--- src/rtl/alu_issue_unit.sv ---
// Issue/sequencer in front of the combinational ALU: registers
// operands on accept, captures the result one cycle later.
module alu_issue_unit #(
  parameter int WIDTH  = 64,
  parameter int FN_W   = 5,
  parameter int MAX_FN = 8,
  parameter int TAG_W  = 4,
  parameter int CNT_W  = 16
) (
  input  logic             clk,
  input  logic             rst_n,
  input  logic             req_valid,
  output logic             req_ready,
  input  logic [WIDTH-1:0] req_in1,
  input  logic [WIDTH-1:0] req_in2,
  input  logic [FN_W-1:0]  req_fn,
  input  logic [TAG_W-1:0] req_tag,
  output logic [WIDTH-1:0] alu_in1,
  output logic [WIDTH-1:0] alu_in2,
  output logic [FN_W-1:0]  alu_fn,
  input  logic [WIDTH-1:0] alu_out,
  input  logic             alu_zero,
  input  logic             alu_overflow,
  input  logic             alu_cout,
  output logic             rsp_valid,
  input  logic             rsp_ready,
  output logic [WIDTH-1:0] rsp_result,
  output logic             rsp_zero,
  output logic             rsp_overflow,
  output logic             rsp_cout,
  output logic             rsp_illegal,
  output logic [TAG_W-1:0] rsp_tag,
  output logic             busy,
  output logic [CNT_W-1:0] done_count,
  output logic [CNT_W-1:0] illegal_count
);

  typedef enum logic [1:0] {
    IDLE,
    EXEC,
    RESP
  } state_e;

  state_e           state_q, state_d;
  logic             en_q;
  logic [WIDTH-1:0] in1_q, in1_d;
  logic [WIDTH-1:0] in2_q, in2_d;
  logic [FN_W-1:0]  fn_q, fn_d;
  logic [TAG_W-1:0] tag_q, tag_d;
  logic             ill_q, ill_d;
  logic [WIDTH-1:0] res_q, res_d;
  logic             zero_q, zero_d;
  logic             ovf_q, ovf_d;
  logic             cout_q, cout_d;
  logic             rill_q, rill_d;
  logic [TAG_W-1:0] rtag_q, rtag_d;
  logic             vld_q, vld_d;
  logic [CNT_W-1:0] done_q, done_d;
  logic [CNT_W-1:0] icnt_q, icnt_d;

  logic accept;
  logic hs;

  // en_q keeps req_ready low until the first edge after reset release
  assign req_ready = en_q & ((state_q == IDLE) |
                     ((state_q == RESP) & rsp_ready));
  assign accept    = req_valid & req_ready;
  assign hs        = vld_q & rsp_ready;

  always_comb begin
    state_d = state_q;
    in1_d   = in1_q;
    in2_d   = in2_q;
    fn_d    = fn_q;
    tag_d   = tag_q;
    ill_d   = ill_q;
    res_d   = res_q;
    zero_d  = zero_q;
    ovf_d   = ovf_q;
    cout_d  = cout_q;
    rill_d  = rill_q;
    rtag_d  = rtag_q;
    vld_d   = vld_q;
    done_d  = done_q;
    icnt_d  = icnt_q;

    if (accept) begin
      in1_d = req_in1;
      in2_d = req_in2;
      fn_d  = req_fn;
      tag_d = req_tag;
      ill_d = (req_fn > FN_W'(MAX_FN));
    end

    unique case (state_q)
      IDLE: begin
        if (accept) state_d = EXEC;
      end
      EXEC: begin
        res_d   = ill_q ? '0 : alu_out;
        zero_d  = ~ill_q & alu_zero;
        ovf_d   = ~ill_q & alu_overflow;
        cout_d  = ~ill_q & alu_cout;
        rill_d  = ill_q;
        rtag_d  = tag_q;
        vld_d   = 1'b1;
        state_d = RESP;
      end
      RESP: begin
        if (hs) begin
          done_d = done_q + CNT_W'(1);
          if (rill_q && (icnt_q != '1))
            icnt_d = icnt_q + CNT_W'(1);
          vld_d   = 1'b0;
          state_d = accept ? EXEC : IDLE;
        end
      end
      default: begin
        vld_d   = 1'b0;
        state_d = IDLE;
      end
    endcase
  end

  always_ff @(posedge clk or negedge rst_n) begin
    if (!rst_n) begin
      state_q <= IDLE;
      en_q    <= 1'b0;
      in1_q   <= '0;
      in2_q   <= '0;
      fn_q    <= '0;
      tag_q   <= '0;
      ill_q   <= 1'b0;
      res_q   <= '0;
      zero_q  <= 1'b0;
      ovf_q   <= 1'b0;
      cout_q  <= 1'b0;
      rill_q  <= 1'b0;
      rtag_q  <= '0;
      vld_q   <= 1'b0;
      done_q  <= '0;
      icnt_q  <= '0;
    end else begin
      state_q <= state_d;
      en_q    <= 1'b1;
      in1_q   <= in1_d;
      in2_q   <= in2_d;
      fn_q    <= fn_d;
      tag_q   <= tag_d;
      ill_q   <= ill_d;
      res_q   <= res_d;
      zero_q  <= zero_d;
      ovf_q   <= ovf_d;
      cout_q  <= cout_d;
      rill_q  <= rill_d;
      rtag_q  <= rtag_d;
      vld_q   <= vld_d;
      done_q  <= done_d;
      icnt_q  <= icnt_d;
    end
  end

  assign alu_in1       = in1_q;
  assign alu_in2       = in2_q;
  assign alu_fn        = fn_q;
  assign rsp_valid     = vld_q;
  assign rsp_result    = res_q;
  assign rsp_zero      = zero_q;
  assign rsp_overflow  = ovf_q;
  assign rsp_cout      = cout_q;
  assign rsp_illegal   = rill_q;
  assign rsp_tag       = rtag_q;
  assign busy          = (state_q != IDLE);
  assign done_count    = done_q;
  assign illegal_count = icnt_q;

endmodule

--- config.mk ---
export PLATFORM = asap7
export DESIGN_NAME = alu_issue_unit
export DESIGN_NICKNAME = d
export VERILOG_FILES = /design/src/rtl/alu_issue_unit.sv
export SDC_FILE = /design/constraint.sdc
export NUM_CORES = 1
export LEC_CHECK = 0
export BUFFER_PORTS_ARGS = -buffer_cell BUFx2_ASAP7_75t_R
export CELL_PAD_IN_SITES_DETAIL_PLACEMENT = 0
export CELL_PAD_IN_SITES_GLOBAL_PLACEMENT = 1
export CORE_AREA = 1 1 20.9 21.1
export CORNER = BC
export CTS_BUF_LIST = BUFx16f_ASAP7_75t_R
export DETAILED_ROUTE_END_ITERATION = 16
export DIE_AREA = 0 0 21.9 22.1
export GPL_TIMING_DRIVEN = 0
export PLACE_DENSITY = 0.92
export SYNTH_ARGS = -nofsm -noshare
export SYNTH_HDL_FRONTEND = slang
export SYNTH_SLANG_ARGS = --single-unit
--- constraint.sdc ---
# times in ps, capacitances in fF
create_clock -name clk -period 255 [get_ports clk]
set_clock_uncertainty 10 [all_clocks]
set_input_delay 12.75 -clock clk [delete_from_list [all_inputs] [get_ports clk]]
set_output_delay 12.75 -clock clk [all_outputs]
set_load 2 [all_outputs]
Word-level counts from Yosys, hierarchy flattened

Index checks and enable logic that the tools add are counted.

Flip-flop bits (word level): 246
Input port bits: 208
Logic and storage cells: 48

Add/subtract/negate cells: 2
$lt $le $gt $ge: 1
Equal/unequal tests: 5
Muxes and demuxes: 7
Bitwise operators: 10
Reduce and logical (&&, ||, !) cells: 7

Operator list:

| kind                  | count |
|---|---|
| $mux 64               | 1 |
| $add 16x1->16 const B | 2 |
| $ne 16x16->1 const B  | 1 |
| $and 1x1->1           | 7 |
| $pmux 2 s3            | 1 |
| $reduce_and 2->1      | 3 |
| $gt 5x4->1 const B    | 1 |
| $mux 2                | 2 |
| $ne 2x2->1 const B    | 2 |
| $pmux 1 s3            | 1 |
| $reduce_and 3->1      | 1 |
| $eq 2x1->1 const B    | 1 |
| $eq 2x2->1 const B    | 1 |
| $logic_not 2->1       | 1 |
| $mux 1                | 2 |
| $not 1->1             | 2 |
| $reduce_bool 2->1     | 1 |
| $logic_and 1x1->1     | 1 |
| $or 1x1->1            | 1 |

Logic depth before layout (Yosys ltp)

Gate-level depths: netlist of the first run.

Depth after elaboration: 8
Gate-level depth with buffers: 7
Mapped depth without buffers: 5

Worst setup path before layout of the first run

OpenSTA, ideal clock, no wires.

Path type: flip-flop to flip-flop
Start: register state_q[0]
End: register done_q[15], in the netlist done_count[15]
Data arrival time: 210.9 ps
Data required time: 229.7 ps
Path slack: 18.8 ps
Stages on the path, launching flop included: 7
Path buffers: 1
Clock period less this slack: 236.2 ps
Cell sequence: DFFASRHQNx1 -> INVx4 -> OR5x2 -> OR5x1 -> BUFx3 -> OR5x1 -> XNOR2x1

Cells in the longest elaborated chain, start to end: 2

RTL lines:

| what                              | line | text |
|---|---|---|
| start: declaration                | 44   | `state_e state_q, state_d;` |
| start signal: assignment          | 144  | `state_q <= state_d;` |
| $eq 2x2->1                        | 95   | `unique case (state_q)` |
| $reduce_and 2->1 (no source line) | --   |  |
| end signal: assignment            | 158  | `done_q <= done_d;` |
| end: declaration                  | 58   | `logic [CNT_W-1:0] done_q, done_d;` |

Every way passes these cells.
A chain may end at the register's enable or synchronous reset.

Final worst setup path of the first run

Start: register state_q[1]
End: output port req_ready

Cells in the longest elaborated chain, start to end: 4
Elaborated cells on any way between the ends: 5
Classes of those cells: eq/ne (1); bitwise (3); reduce/logical (1)

RTL lines:

| what             | line | text |
|---|---|---|
| $eq 2x2->1       | 66   | `((state_q == RESP) & rsp_ready));` |
| $and 1x1->1      | 66   |  |
| $or 1x1->1 (*)   | 65   | `assign req_ready = en_q & ((state_q == IDLE) \|` |
| $and 1x1->1 (*)  | 65   |  |
| end: declaration | 13   | `output logic req_ready,` |

Every way passes the cells marked *; elsewhere a longest branch is shown, timed or not.

==> qor.yml, run 1 <==
outcome:
  outcome: "completed"
timing:
  fmax_mhz: 4030
  max_slew_margin_pct: 37.0
  worstMarginPinSlew_ps: 201
  worst_slack_ps: 6.93
  slew_violations: 0
  fin_crit_sh_pct: 97.3
  fin_crit_ps: 248
  hold_ws_ps: 2.51
  tns_ps: 0
  finalSetupViolCount: 0
  hold_viol: 0
placed_design:
  io_buffers: 446
  placed_cell_area_sq_um: 205
  globalplace.congestion: 0.575
  dp_cells: 1912
  dpl.hpwl_mm: 3.19
  pre_cts_ws_ps: -23.7
setup_path:
  crit_path_max_fanout: 10
  crit_path_frequent_cell: "BUFx2"
  cp_slowest_stage_delay_ps: 39
  critPathTopFamily: "buffers and inverters"
  critPathLaunchType: "register"
  required_ps: 232
  slowest_stage: "DFFASRHQNx1"
  cp_cell_sequence: "BUFx2 -> OA211x2 -> BUFx4f -> BUFx2 -> BUFx2"
  endpoint_kind: "output port"
  worstPathArrival_ps: 225
  cp_num_buf_inv: 4
  path_class: "register to output port"
clock_tree:
  cts_tree: "done"
  clockRootBuffer: "BUFx16f"
  cts_buffers: 15
  cts.sinks: 246
  cts.path.max_buffers: 3
  cts.clk_slew.worst_paths_ps: 16
  htree_num_levels: 1
  worstSkewPairLatency_ps: 54
detailed_routing:
  vias_per_cell: 6.26
  via_count: 16500
  antenna_left: 0
  drt_first_pass_iters: 4
  wl_m3_mm: 2.73
  wl_per_cell_um: 2.07
  post-route-drc-count: 0
  drtIter0Drc: 354
  drt-total-wl_mm: 5.46
  drt-m2-wl_mm: 1.53
  routed.top_layer: "M5"
  wl_m4_um: 940
power:
  leakagePower_nw: 131
  ir_drop_v: 0.00813
  power.density_nw_per_um2: 24400
  power_mw: 6.41
die:
  io_pins: 448
  num_rows: 74
  die_w_um: 21.9
  core_area_sq_um: 397
  dieArea_sq_um: 484
  start_util_pct: 39.4
  die_h_um: 22.1
layout:
  antenna_cells: 0
  stdcell_count: 2638
  final_layout_size_suffix_gt1_share_pct: 52.0
  fillers: 1610
  post-route-util_pct: 66.0
  design_area_sq_um: 262
  area_growth_pct: 67.6
  final_nets: 2690
  register_area_sq_um: 93.3
  multi_input_area_sq_um: 47.4
yosys:
  synth_area_leaders: "DFFASRHQNx1, AO21x1, AND3x1, INVx1, BUFx2"
  yosysWarnings: 1
  netlist_instances: 1070
  yosysTopAreaCell: "DFFASRHQNx1"
  synth_area_per_cell_sq_um: 0.146
  synthDistinctLibCells: 29
  syn_area_sq_um: 156
  synth_top_cell_area_share_pct: 59.6
  synth-seq-area-share_pct: 59.6
  ys_ff_latch: 246
grt:
  grt_usage_pct: 11.7
  grt_pass1_vias: 13900
  grt_max_degree: 87
  grt_overflow: 0
  grt_pass1_wl_mm: 7.35
job:
  drv_cap: 0
hold_path:
  hold_path_class: "input port to register"
cell usage after synthesis (all sizes together):
library cell	number
DFFASRHQN	246
INV	245
AO21	206
AND3	202
BUF	69
XNOR2	23
OR3	11
NOR2	10
OA21	9
AND2	8
NAND2	7
OR4	7
OR5	7
OAI21	6
OR2	5
AND4	2
AOI21	2
OA211	2
AND5	1
OA22	1
TIEHI	1
what timing repair did:
item,CTS,global route
endpoints found under the setup margin,54,25
hold endpoints to repair,293,112
pin swaps,1,1
setup buffers,3,0
hold buffers,390,309
per-layer routing:
| metal | track usage (%) | vias up |
|---|---|---|
| M2 | 24.0 | 8538 |
| M5 | 3.47 | 0 |
| M6 | 0 | 0 |
| M1 | - | 5957 |
| M7 | 0 | - |
| M3 | 24.2 | 1743 |
| M4 | 6.08 | 275 |
flip-flops by register name (all words and copies together) (netlist names), 2 cells and up:
signal,count
alu_fn,5
alu_in1,64
alu_in2,64
done_count,16
illegal_count,16
rsp_result,64
rsp_tag,4
state_q,2
tag_q,4
final cells by class:
cell class,instances,share of cell area [%]
tie cells,247,4.12
clock buffers,15,1.84
repair buffers,1150,32.3
well taps,148,1.65
plain buffers,68,1.92
clock inverters,10,0.467
multi-input cells,509,18.1
flip-flops and latches,246,35.6
inverters,245,4.11
cells in the final DEF (no fill, tap or decap), types with 3 or more instances in the layout:
cell type / n
BUFx2: 1208
TIEHIx1: 247
DFFASRHQNx1: 246
INVx1: 244
AO21x1: 206
AND3x1: 202
XNOR2x2: 20
BUFx16f: 17
NOR2x1: 10
OA21x2: 9
AND2x2: 8
OR3x1: 8
NAND2x1: 6
OR4x1: 6
OR5x1: 6
OAI21x1: 6
BUFx3: 5
INVx2: 5
OR2x2: 4
XNOR2x1: 3
OR3x4: 3
power breakdown:
group / internal (mW) / total [mW] / switching [mW]
Clock: 0.561 / 1.11 / 0.546
Combinational: 1.44 / 2.94 / 1.51
Sequential: 2.11 / 2.36 / 0.241
tightest hold or removal path, delay by kind of cell:
| kind | cells | cell delay [ps] |
|---|---|---|
| buffers and inverters | 4 | 46 |
| AOI/OAI and AO/OA | 1 | 12 |
| and+or+nand+nor | 1 | 10 |
kinds of logic (layout without fill, tap and decap cells):
kind of cell	Yosys count	in the layout	share of synthesized area, %
compound gates	226	226	12.9
xor+xnor	23	23	2.39
buf+inv	314	1488	10.1
flops	246	246	59.6
other cells	1	247	0.0280
simple gates	260	260	14.9
path summary, 6_finish.rpt:
check	start	endpoint	slack, ps	cells past startpoint
max in group asynchronous	rst_n	alu_in1[36]$_DFFE_PN0P_	138	7
worst min register to register	illegal_count[15]$_DFFE_PN0P_	illegal_count[15]$_DFFE_PN0P_	30	1
worst max register to register	state_q[0]$_DFFE_PN0P_	done_count[15]$_DFFE_PN0P_	9	7
worst min-delay path	alu_out[54]	rsp_result[54]$_DFFE_PN0P_	3	6
worst max-delay path	state_q[1]$_DFFE_PN0P_	req_ready	7	5
min in group asynchronous	rst_n	rsp_result[27]$_DFFE_PN0P_	15	6
Power figures use the tool's default switching activity.
==> run 2: changes to the inputs <==
==> config.mk (replaced) <==
export PLATFORM = asap7
export DESIGN_NAME = alu_issue_unit
export DESIGN_NICKNAME = d
export VERILOG_FILES = /design/src/rtl/alu_issue_unit.sv
export SDC_FILE = /design/constraint.sdc
export NUM_CORES = 1
export LEC_CHECK = 0
export ABC_AREA = 1
export BUFFER_PORTS_ARGS = -buffer_cell BUFx2_ASAP7_75t_R
export CELL_PAD_IN_SITES_DETAIL_PLACEMENT = 0
export CELL_PAD_IN_SITES_GLOBAL_PLACEMENT = 1
export CORE_AREA = 1 1 21.2 21.4
export CORNER = BC
export CTS_BUF_LIST = BUFx16f_ASAP7_75t_R
export DETAILED_ROUTE_END_ITERATION = 16
export DIE_AREA = 0 0 22.2 22.4
export GPL_TIMING_DRIVEN = 0
export PLACE_DENSITY = 0.91
export SETUP_SLACK_MARGIN = 50.0
export SYNTH_ARGS = -nofsm -noshare
export SYNTH_HDL_FRONTEND = slang
export SYNTH_SLANG_ARGS = --single-unit
==> qor.yml, run 2 <==
outcome:
  outcome: "finished with violations"  # was completed
  violations: "negative hold slack"
detailed_routing:
  drtIter0Drc: 375  # was 354
  drt_first_pass_iters: 4  # unchanged
  wl_per_cell_um: 2.28  # was 2.07 um
  via_count: 17200  # was 16500
  post-route-drc-count: 0  # unchanged
  vias_per_cell: 6.41  # was 6.26
  antenna_left: 0  # unchanged
  drt-total-wl_mm: 6.10  # was 5.46 mm
layout:
  stdcell_count: 2676  # was 2638
  final_nets: 2726  # was 2690
  design_area_sq_um: 275  # was 262 sq um
  antenna_cells: 0  # unchanged
  final_layout_size_suffix_gt1_share_pct: 53.2  # was 52.0%
  fillers: 1540  # was 1610
  final_common_cell: "BUFx2"  # unchanged
  area_growth_pct: 70.0  # was 67.6%
  final_cell_mix: "BUFx2, INVx1, TIEHIx1"  # was BUFx2, TIEHIx1, DFFASRHQNx1
yosys:
  yosysWarnings: 1  # unchanged
  synth-seq-area-share_pct: 57.8  # was 59.6%
  synth_top_cell_area_share_pct: 57.8  # was 59.6%
  ys_async_sr_fraction_pct: 100  # unchanged
  synthDistinctLibCells: 29  # unchanged
  ys_ff_latch: 246  # unchanged
  netlist_instances: 1071  # was 1070
  ys.flop_type: "DFFASRHQNx1"  # unchanged
  synth_most_common_cell: "INVx1"  # was DFFASRHQNx1
  yosysTopAreaCell: "DFFASRHQNx1"  # unchanged
  ys_top_cells_by_count: "INVx1, DFFASRHQNx1, AO21x1, AND3x1, AO22x1"  # was DFFASRHQNx1, INVx1, AO21x1, AND3x1, BUFx2
  synth_area_leaders: "DFFASRHQNx1, AO21x1, AND3x1, INVx1, AO22x1"  # was DFFASRHQNx1, AO21x1, AND3x1, INVx1, BUFx2
  synth_area_per_cell_sq_um: 0.151  # was 0.146 sq um
  syn_area_sq_um: 161  # was 156 sq um
timing:
  fmax_mhz: 4490  # was 4030 MHz
  finalSetupViolCount: 0  # unchanged
  worst_slack_ps: 32.5  # was 6.93 ps
  max_slew_margin_pct: 41.4  # was 37.0%
  fin_crit_ps: 223  # was 248 ps
  hold_ws_ps: -0.129  # was 2.51 ps
  fin_crit_sh_pct: 87.3  # was 97.3%
  grt_setup_unrepaired: "yes"
  slew_violations: 0  # unchanged
  worstMarginPinSlew_ps: 187  # was 201 ps
  hold_viol: 1  # was 0
hold_path:
  hold_path_class: "input port to asynchronous set/reset pin"  # was input port to register
clock_tree:
  cts_tree: "done"  # unchanged
  cts.clk_slew.worst_paths_ps: 19  # was 16 ps
  clockRootBuffer: "BUFx16f"  # unchanged
  worstSkewPairLatency_ps: 57  # was 54 ps
  htree_num_levels: 1  # unchanged
  cts.sinks: 246  # unchanged
  cts_buffers: 15  # unchanged
  cts.path.max_buffers: 3  # unchanged
placed_design:
  io_buffers: 447  # was 446
  pre_cts_ws_ps: 35.8  # was -23.7 ps
  dp_cells: 1917  # was 1912
  dpl.hpwl_mm: 3.42  # was 3.19 mm
  globalplace.congestion: 0.599  # was 0.575
  placed_cell_area_sq_um: 210  # was 205 sq um
die:
  core_area_sq_um: 408  # was 397 sq um
  die_w_um: 22.2  # was 21.9 um
  dieArea_sq_um: 497  # was 484 sq um
  start_util_pct: 39.6  # was 39.4%
  num_rows: 75  # was 74
  die_h_um: 22.4  # was 22.1 um
  io_pins: 448  # unchanged
setup_path:
  cp_slowest_stage_delay_ps: 52  # was 39 ps
  critPathLaunchType: "register"  # unchanged
  required_ps: 282  # was 232 ps
  cp_cell_sequence: "OA211x2 -> BUFx6f -> BUFx12f -> BUFx3 -> BUFx6f -> AND3x1 -> AO21x1"  # was BUFx2 -> OA211x2 -> BUFx4f -> BUFx2 -> BUFx2
  slowest_stage: "DFFASRHQNx1"  # unchanged
  endpoint_kind: "register"  # was output port
  crit_path_max_fanout: 10  # unchanged
  cp_num_buf_inv: 4  # unchanged
  path_class: "register to register"  # was register to output port
  critPathTopFamily: "buffers and inverters"  # unchanged
  crit_path_frequent_cell: "BUFx6f"  # was BUFx2
  worstPathArrival_ps: 249  # was 225 ps
power:
  leakagePower_nw: 140  # was 131 nW
  power.density_nw_per_um2: 23500  # was 24400 nW/um^2
  ir_drop_v: 0.00828  # was 0.00813 V
job:
  drv_cap: 0  # unchanged
grt:
  grt_overflow: 0  # unchanged
  grt_usage_pct: 11.6  # was 11.7%
  grt_max_degree: 82  # was 87
  grt_pass1_vias: 14100  # was 13900
  grt_pass1_wl_mm: 7.44  # was 7.35 mm
-- run 2: changes by cell type after synthesis, moves of 20 or more --
cell	before	now
BUFx2	67	34
AO22x1	0	67
XNOR2x2	20	0
AND3x1	202	140
AO21x1	206	142
BUFx3	2	22
NOR2x1	10	38
-- run 2: worst register-to-register path, stage by stage, from the launching register on --
cell and delay [ps]:
DFFASRHQNx1 52, OA211x2 28, BUFx6f 14, BUFx12f 13
BUFx3 22, BUFx6f 30, AND3x1 21, AO21x1 14
-- run 2: layout make-up --
class	instances	area (sq um)	area share, %
clock inverter	10	0.642	0.234
sequential	246	93.3	34.0
buffer	61	8.14	2.96
clock buffer	15	4.81	1.75
timing repair buffer	1184	89.1	32.4
inverter	255	11.3	4.11
tie	247	10.8	3.94
tap	150	4.37	1.59
multi-input combinational	508	52.2	19.0
-- run 2: timing repair --
item | CTS | global route
endpoints found under the setup margin | 183 | 205
pin swaps | 3 | 33
cloned | 2 | 4
setup buffers | 10 | 29
hold buffers | 393 | 296
hold endpoints to repair | 314 | 208
gates resized for setup | 58 | 44
-- run 2: routing by layer --
| metal | up-vias | routed length, um | track usage, % |
|---|---|---|---|
| M1 | 6013 | - | - |
| M6 | 0 | 0 | 0 |
| M4 | 292 | 1080 | 5.64 |
| M7 | - | 0 | 0 |
| M5 | 0 | 261 | 2.92 |
| M2 | 8861 | 1700 | 24.5 |
| M3 | 1987 | 3060 | 23.8 |
-- run 2: worst paths after layout --
path                                          startpoint                       endpoint  slack (ps)  depth (start not counted)
setup / recovery                  state_q[1]$_DFFE_PN0P_        alu_in2[57]$_DFFE_PN0P_          32                          7
hold / removal                                     rst_n   illegal_count[6]$_DFFE_PN0P_        -0.1                          4
setup reg to reg                  state_q[1]$_DFFE_PN0P_        alu_in2[57]$_DFFE_PN0P_          32                          7
hold reg to reg            illegal_count[15]$_DFFE_PN0P_  illegal_count[15]$_DFFE_PN0P_          33                          1
max in group asynchronous                          rst_n        alu_in1[41]$_DFFE_PN0P_          51                          6
min in group clk                               req_fn[4]              ill_q$_DFFE_PN0P_           2                          6
-- run 2: kinds of logic after synthesis --
group	share of synthesized area [%]
AOI/OAI and AO/OA	15.2
DFF	57.8
xor gates and xnor gates	1.49
buffers and inverters	10.2
and+or+nand+nor	15.4
other	0.0271
-- run 2: power by group --
part / switching [mW] / total [mW] / internal (mW)
clock: 0.524 / 1.08 / 0.553
sequential: 0.237 / 2.34 / 2.10
combinational: 1.56 / 3.03 / 1.47
-- run 2: metrics by stage --
step	hold WS [ps]	util, %	TNS (ps)	total power, mW
floorplan	-14.2	-	0	3.81
global route	-0.482	67.3	0	6.60
global placement	16.3	51.3	-17017	4.74
detailed placement	9.10	51.5	0	4.75
finish	-0.129	67.3	0	6.44
CTS	-30.7	60.8	0	6.13
==> run 3: changes to the inputs <==
--- a/config.mk
+++ b/config.mk
@@ -9,13 +9,13 @@
 export BUFFER_PORTS_ARGS = -buffer_cell BUFx2_ASAP7_75t_R
 export CELL_PAD_IN_SITES_DETAIL_PLACEMENT = 0
 export CELL_PAD_IN_SITES_GLOBAL_PLACEMENT = 1
-export CORE_AREA = 1 1 21.2 21.4
+export CORE_AREA = 1 1 20.5 20.7
 export CORNER = BC
 export CTS_BUF_LIST = BUFx16f_ASAP7_75t_R
 export DETAILED_ROUTE_END_ITERATION = 16
-export DIE_AREA = 0 0 22.2 22.4
+export DIE_AREA = 0 0 21.5 21.7
 export GPL_TIMING_DRIVEN = 0
-export PLACE_DENSITY = 0.91
+export PLACE_DENSITY = 0.95
 export SETUP_SLACK_MARGIN = 50.0
 export SYNTH_ARGS = -nofsm -noshare
 export SYNTH_HDL_FRONTEND = slang
==> constraint.sdc (replaced) <==
# times in ps, capacitances in fF
create_clock -name clk -period 280 [get_ports clk]
set_clock_uncertainty 10 [all_clocks]
set_input_delay 14 -clock clk [delete_from_list [all_inputs] [get_ports clk]]
set_output_delay 14 -clock clk [all_outputs]
set_load 2 [all_outputs]
==> qor.yml, run 3 (same netlist as run 2, synthesis figures left out) <==
outcome:
  outcome: "completed"  # was finished with violations
layout:
  antenna_cells: 0  # unchanged
  multi_input_area_sq_um: 51.7  # was 52.2 sq um
  final_cell_mix: "BUFx2, INVx1, TIEHIx1"  # unchanged
  design_area_sq_um: 265  # was 275 sq um
  fillers: 1370  # was 1540
  area_growth_pct: 64.1  # was 70.0%
  register_area_sq_um: 93.3  # unchanged
  final_layout_size_suffix_gt1_share_pct: 51.9  # was 53.2%
  final_nets: 2671  # was 2726
  final_common_cell: "BUFx2"  # unchanged
timing:
  fmax_mhz: 4470
  worstMarginPinSlew_ps: 197  # was 187 ps
  finalSetupViolCount: 0  # unchanged
  max_slew_margin_pct: 38.4  # was 41.4%
  grt_setup_unrepaired: "yes"  # unchanged
  slew_violations: 0  # unchanged
  hold_viol: 0  # was 1
  worst_slack_ps: 56.2  # was 32.5 ps
  fin_crit_ps: 224
  fin_crit_sh_pct: 79.9
die:
  start_util_pct: 42.7  # was 39.6%
  die_h_um: 21.7  # was 22.4 um
  die_w_um: 21.5  # was 22.2 um
  io_pins: 448  # unchanged
  core_area_sq_um: 378  # was 408 sq um
  dieArea_sq_um: 467  # was 497 sq um
  num_rows: 72  # was 75
power:
  power_switching_mw: 2.09  # was 2.32 mW
  leakagePower_nw: 129  # was 140 nW
  switching_share_pct: 35.8  # was 35.9%
  pwr-share-comb_pct: 46.9  # was 47.0%
  power_frac_seq_pct: 36.4  # was 36.3%
  power_frac_clock_pct: 16.7  # about the same
  power.density_nw_per_um2: 22000  # was 23500 nW/um^2
  internal_power_mw: 3.75  # was 4.13 mW
  ir_drop_v: 0.00641  # was 0.00828 V
clock_tree:
  cts.path.max_buffers: 3  # unchanged
  cts.sinks: 246  # unchanged
  cts_tree: "done"  # unchanged
  worstSkewPairLatency_ps: 55  # was 57 ps
  cts.clk_slew.worst_paths_ps: 13  # was 19 ps
  cts_buffers: 14  # was 15
  htree_num_levels: 1  # unchanged
  clockRootBuffer: "BUFx16f"  # unchanged
placed_design:
  io_buffers: 447  # unchanged
  placed_cell_area_sq_um: 210  # about the same
  pre_cts_ws_ps: 61.5  # was 35.8 ps
  dpl.hpwl_mm: 3.30  # was 3.42 mm
  globalplace.congestion: 0.598  # was 0.599
detailed_routing:
  via_count: 16700  # was 17200
  drt_first_pass_iters: 4  # unchanged
  wl_per_cell_um: 2.21  # was 2.28 um
  vias_per_cell: 6.40  # was 6.41
  drtIter0Drc: 282  # was 375
  drt-total-wl_mm: 5.78  # was 6.10 mm
  post-route-drc-count: 0  # unchanged
  antenna_left: 0  # unchanged
setup_path:
  cp_cell_sequence: "OA211x2 -> BUFx3 -> BUFx6f -> BUFx6f -> BUFx2"  # was OA211x2 -> BUFx6f -> BUFx12f -> BUFx3 -> BUFx6f -> AND3x1 -> AO21x1
  worstSetupStartpoint: "state_q[0]$_DFFE_PN0P_"  # was state_q[1]$_DFFE_PN0P_
  reg2reg_from: "state_q[1]$_DFFE_PN0P_"  # unchanged
  endpoint_kind: "output port"  # was register
  worstPathArrival_ps: 200  # was 249 ps
  slowest_stage: "DFFASRHQNx1"  # unchanged
  critPathLaunchType: "register"  # unchanged
  crit_path_frequent_cell: "BUFx6f"  # unchanged
  crit_path_max_fanout: 10  # unchanged
  path_class: "register to output port"  # was register to register
  cp_slowest_stage_delay_ps: 43  # was 52 ps
  cp_num_buf_inv: 4  # unchanged
  critPathTopFamily: "buffers and inverters"  # unchanged
  required_ps: 256  # was 282 ps
grt:
  grt_max_degree: 89  # was 82
  grt_usage_pct: 12.2  # was 11.6%
  grt_overflow: 0  # unchanged
  grt_pass1_vias: 14100  # about the same
  grt_pass1_wl_mm: 7.43  # was 7.44 mm
hold_path:
  hp-start: "alu_out[50]"
  hold_path_class: "input port to register"  # was input port to asynchronous set/reset pin
job:
  drv_cap: 0  # unchanged
==> run 3: changes by cell type in the layout (fill, tap and decap cells not counted), sizes merged <==
cell,change
BUF,-54
INV,-3
==> run 3: worst paths after layout <==
path	to	cells past startpoint	slack (ps)
min	rsp_result[50]$_DFFE_PN0P_	5	0.3
max in group asynchronous	alu_in2[35]$_DFFE_PN0P_	7	112
max reg2reg	rsp_result[48]$_DFFE_PN0P_	8	60
min in group asynchronous	illegal_count[5]$_DFFE_PN0P_	5	2
max	req_ready	5	56
min reg2reg	illegal_count[15]$_DFFE_PN0P_	1	32
==> run 3: metal layers <==
metal  wire length [um]  track usage, %  part of all wire, %  vias up
M3                 2910            25.1                   50     1890
M4                 1060            6.78                   18      285
M6                    5               0                0.086        2
M5                  228            3.04                  3.9        4
M2                 1570            25.3                   27     8631
M7                    5               0                0.086        -
M1                    -               -                    -     5901
==> run 3: power groups by stage <==
stage / Clock [mW] / Sequential, mW / Combinational, mW
2_1_floorplan: 0 / 2.11 / 1.36
3_3_place_gp: 0 / 2.14 / 2.17
3_5_place_dp: 0 / 2.14 / 2.19
4_1_cts: 0.972 / 2.10 / 2.54
5_1_grt: 1.01 / 2.14 / 2.83
6_report: 0.974 / 2.12 / 2.74
==> run 3: final cells by class <==
cell class / count / share of cell area (%)
Sequential cell: 246 / 35.2
Timing Repair Buffer: 1130 / 31.4
Multi-Input combinational cell: 508 / 19.5
Inverter: 255 / 4.25
Tie cell: 247 / 4.08
Buffer: 61 / 1.98
Clock buffer: 15 / 1.82
Tap cell: 144 / 1.58
Clock inverter: 7 / 0.182
==> run 3: worst register-to-register path, delay by kind of cell (launching register included) <==
family	cells	stage delay, ps
flops	1	44
simple gates	1	13
buf+inv	6	116
compound gates	1	24
==> run 3: stage by stage <==
stage / total power, mW / hold slack [ps] / TNS, ps / std cells / utilization, %
floorplan: 3.47 / -12.9 / 0 / 1317 / -
global placement: 4.32 / 17.6 / -10657 / 1908 / 55.3
detailed placement: 4.33 / 12.0 / 0 / 1911 / 55.6
CTS: 5.61 / -32.0 / 0 / 2324 / 64.5
global route: 5.98 / -0.932 / 0 / 2613 / 70.1
finish: 5.84 / 0.317 / 0 / 2613 / 70.1
==> run 3: timing repair <==
item | CTS | global route
setup buffers | 2 | 0
endpoints found under the hold margin | 392 | 143
pin swaps | 0 | 1
resized for setup | 1 | 1
hold buffers | 389 | 289
setup endpoints to repair | 1 | 30
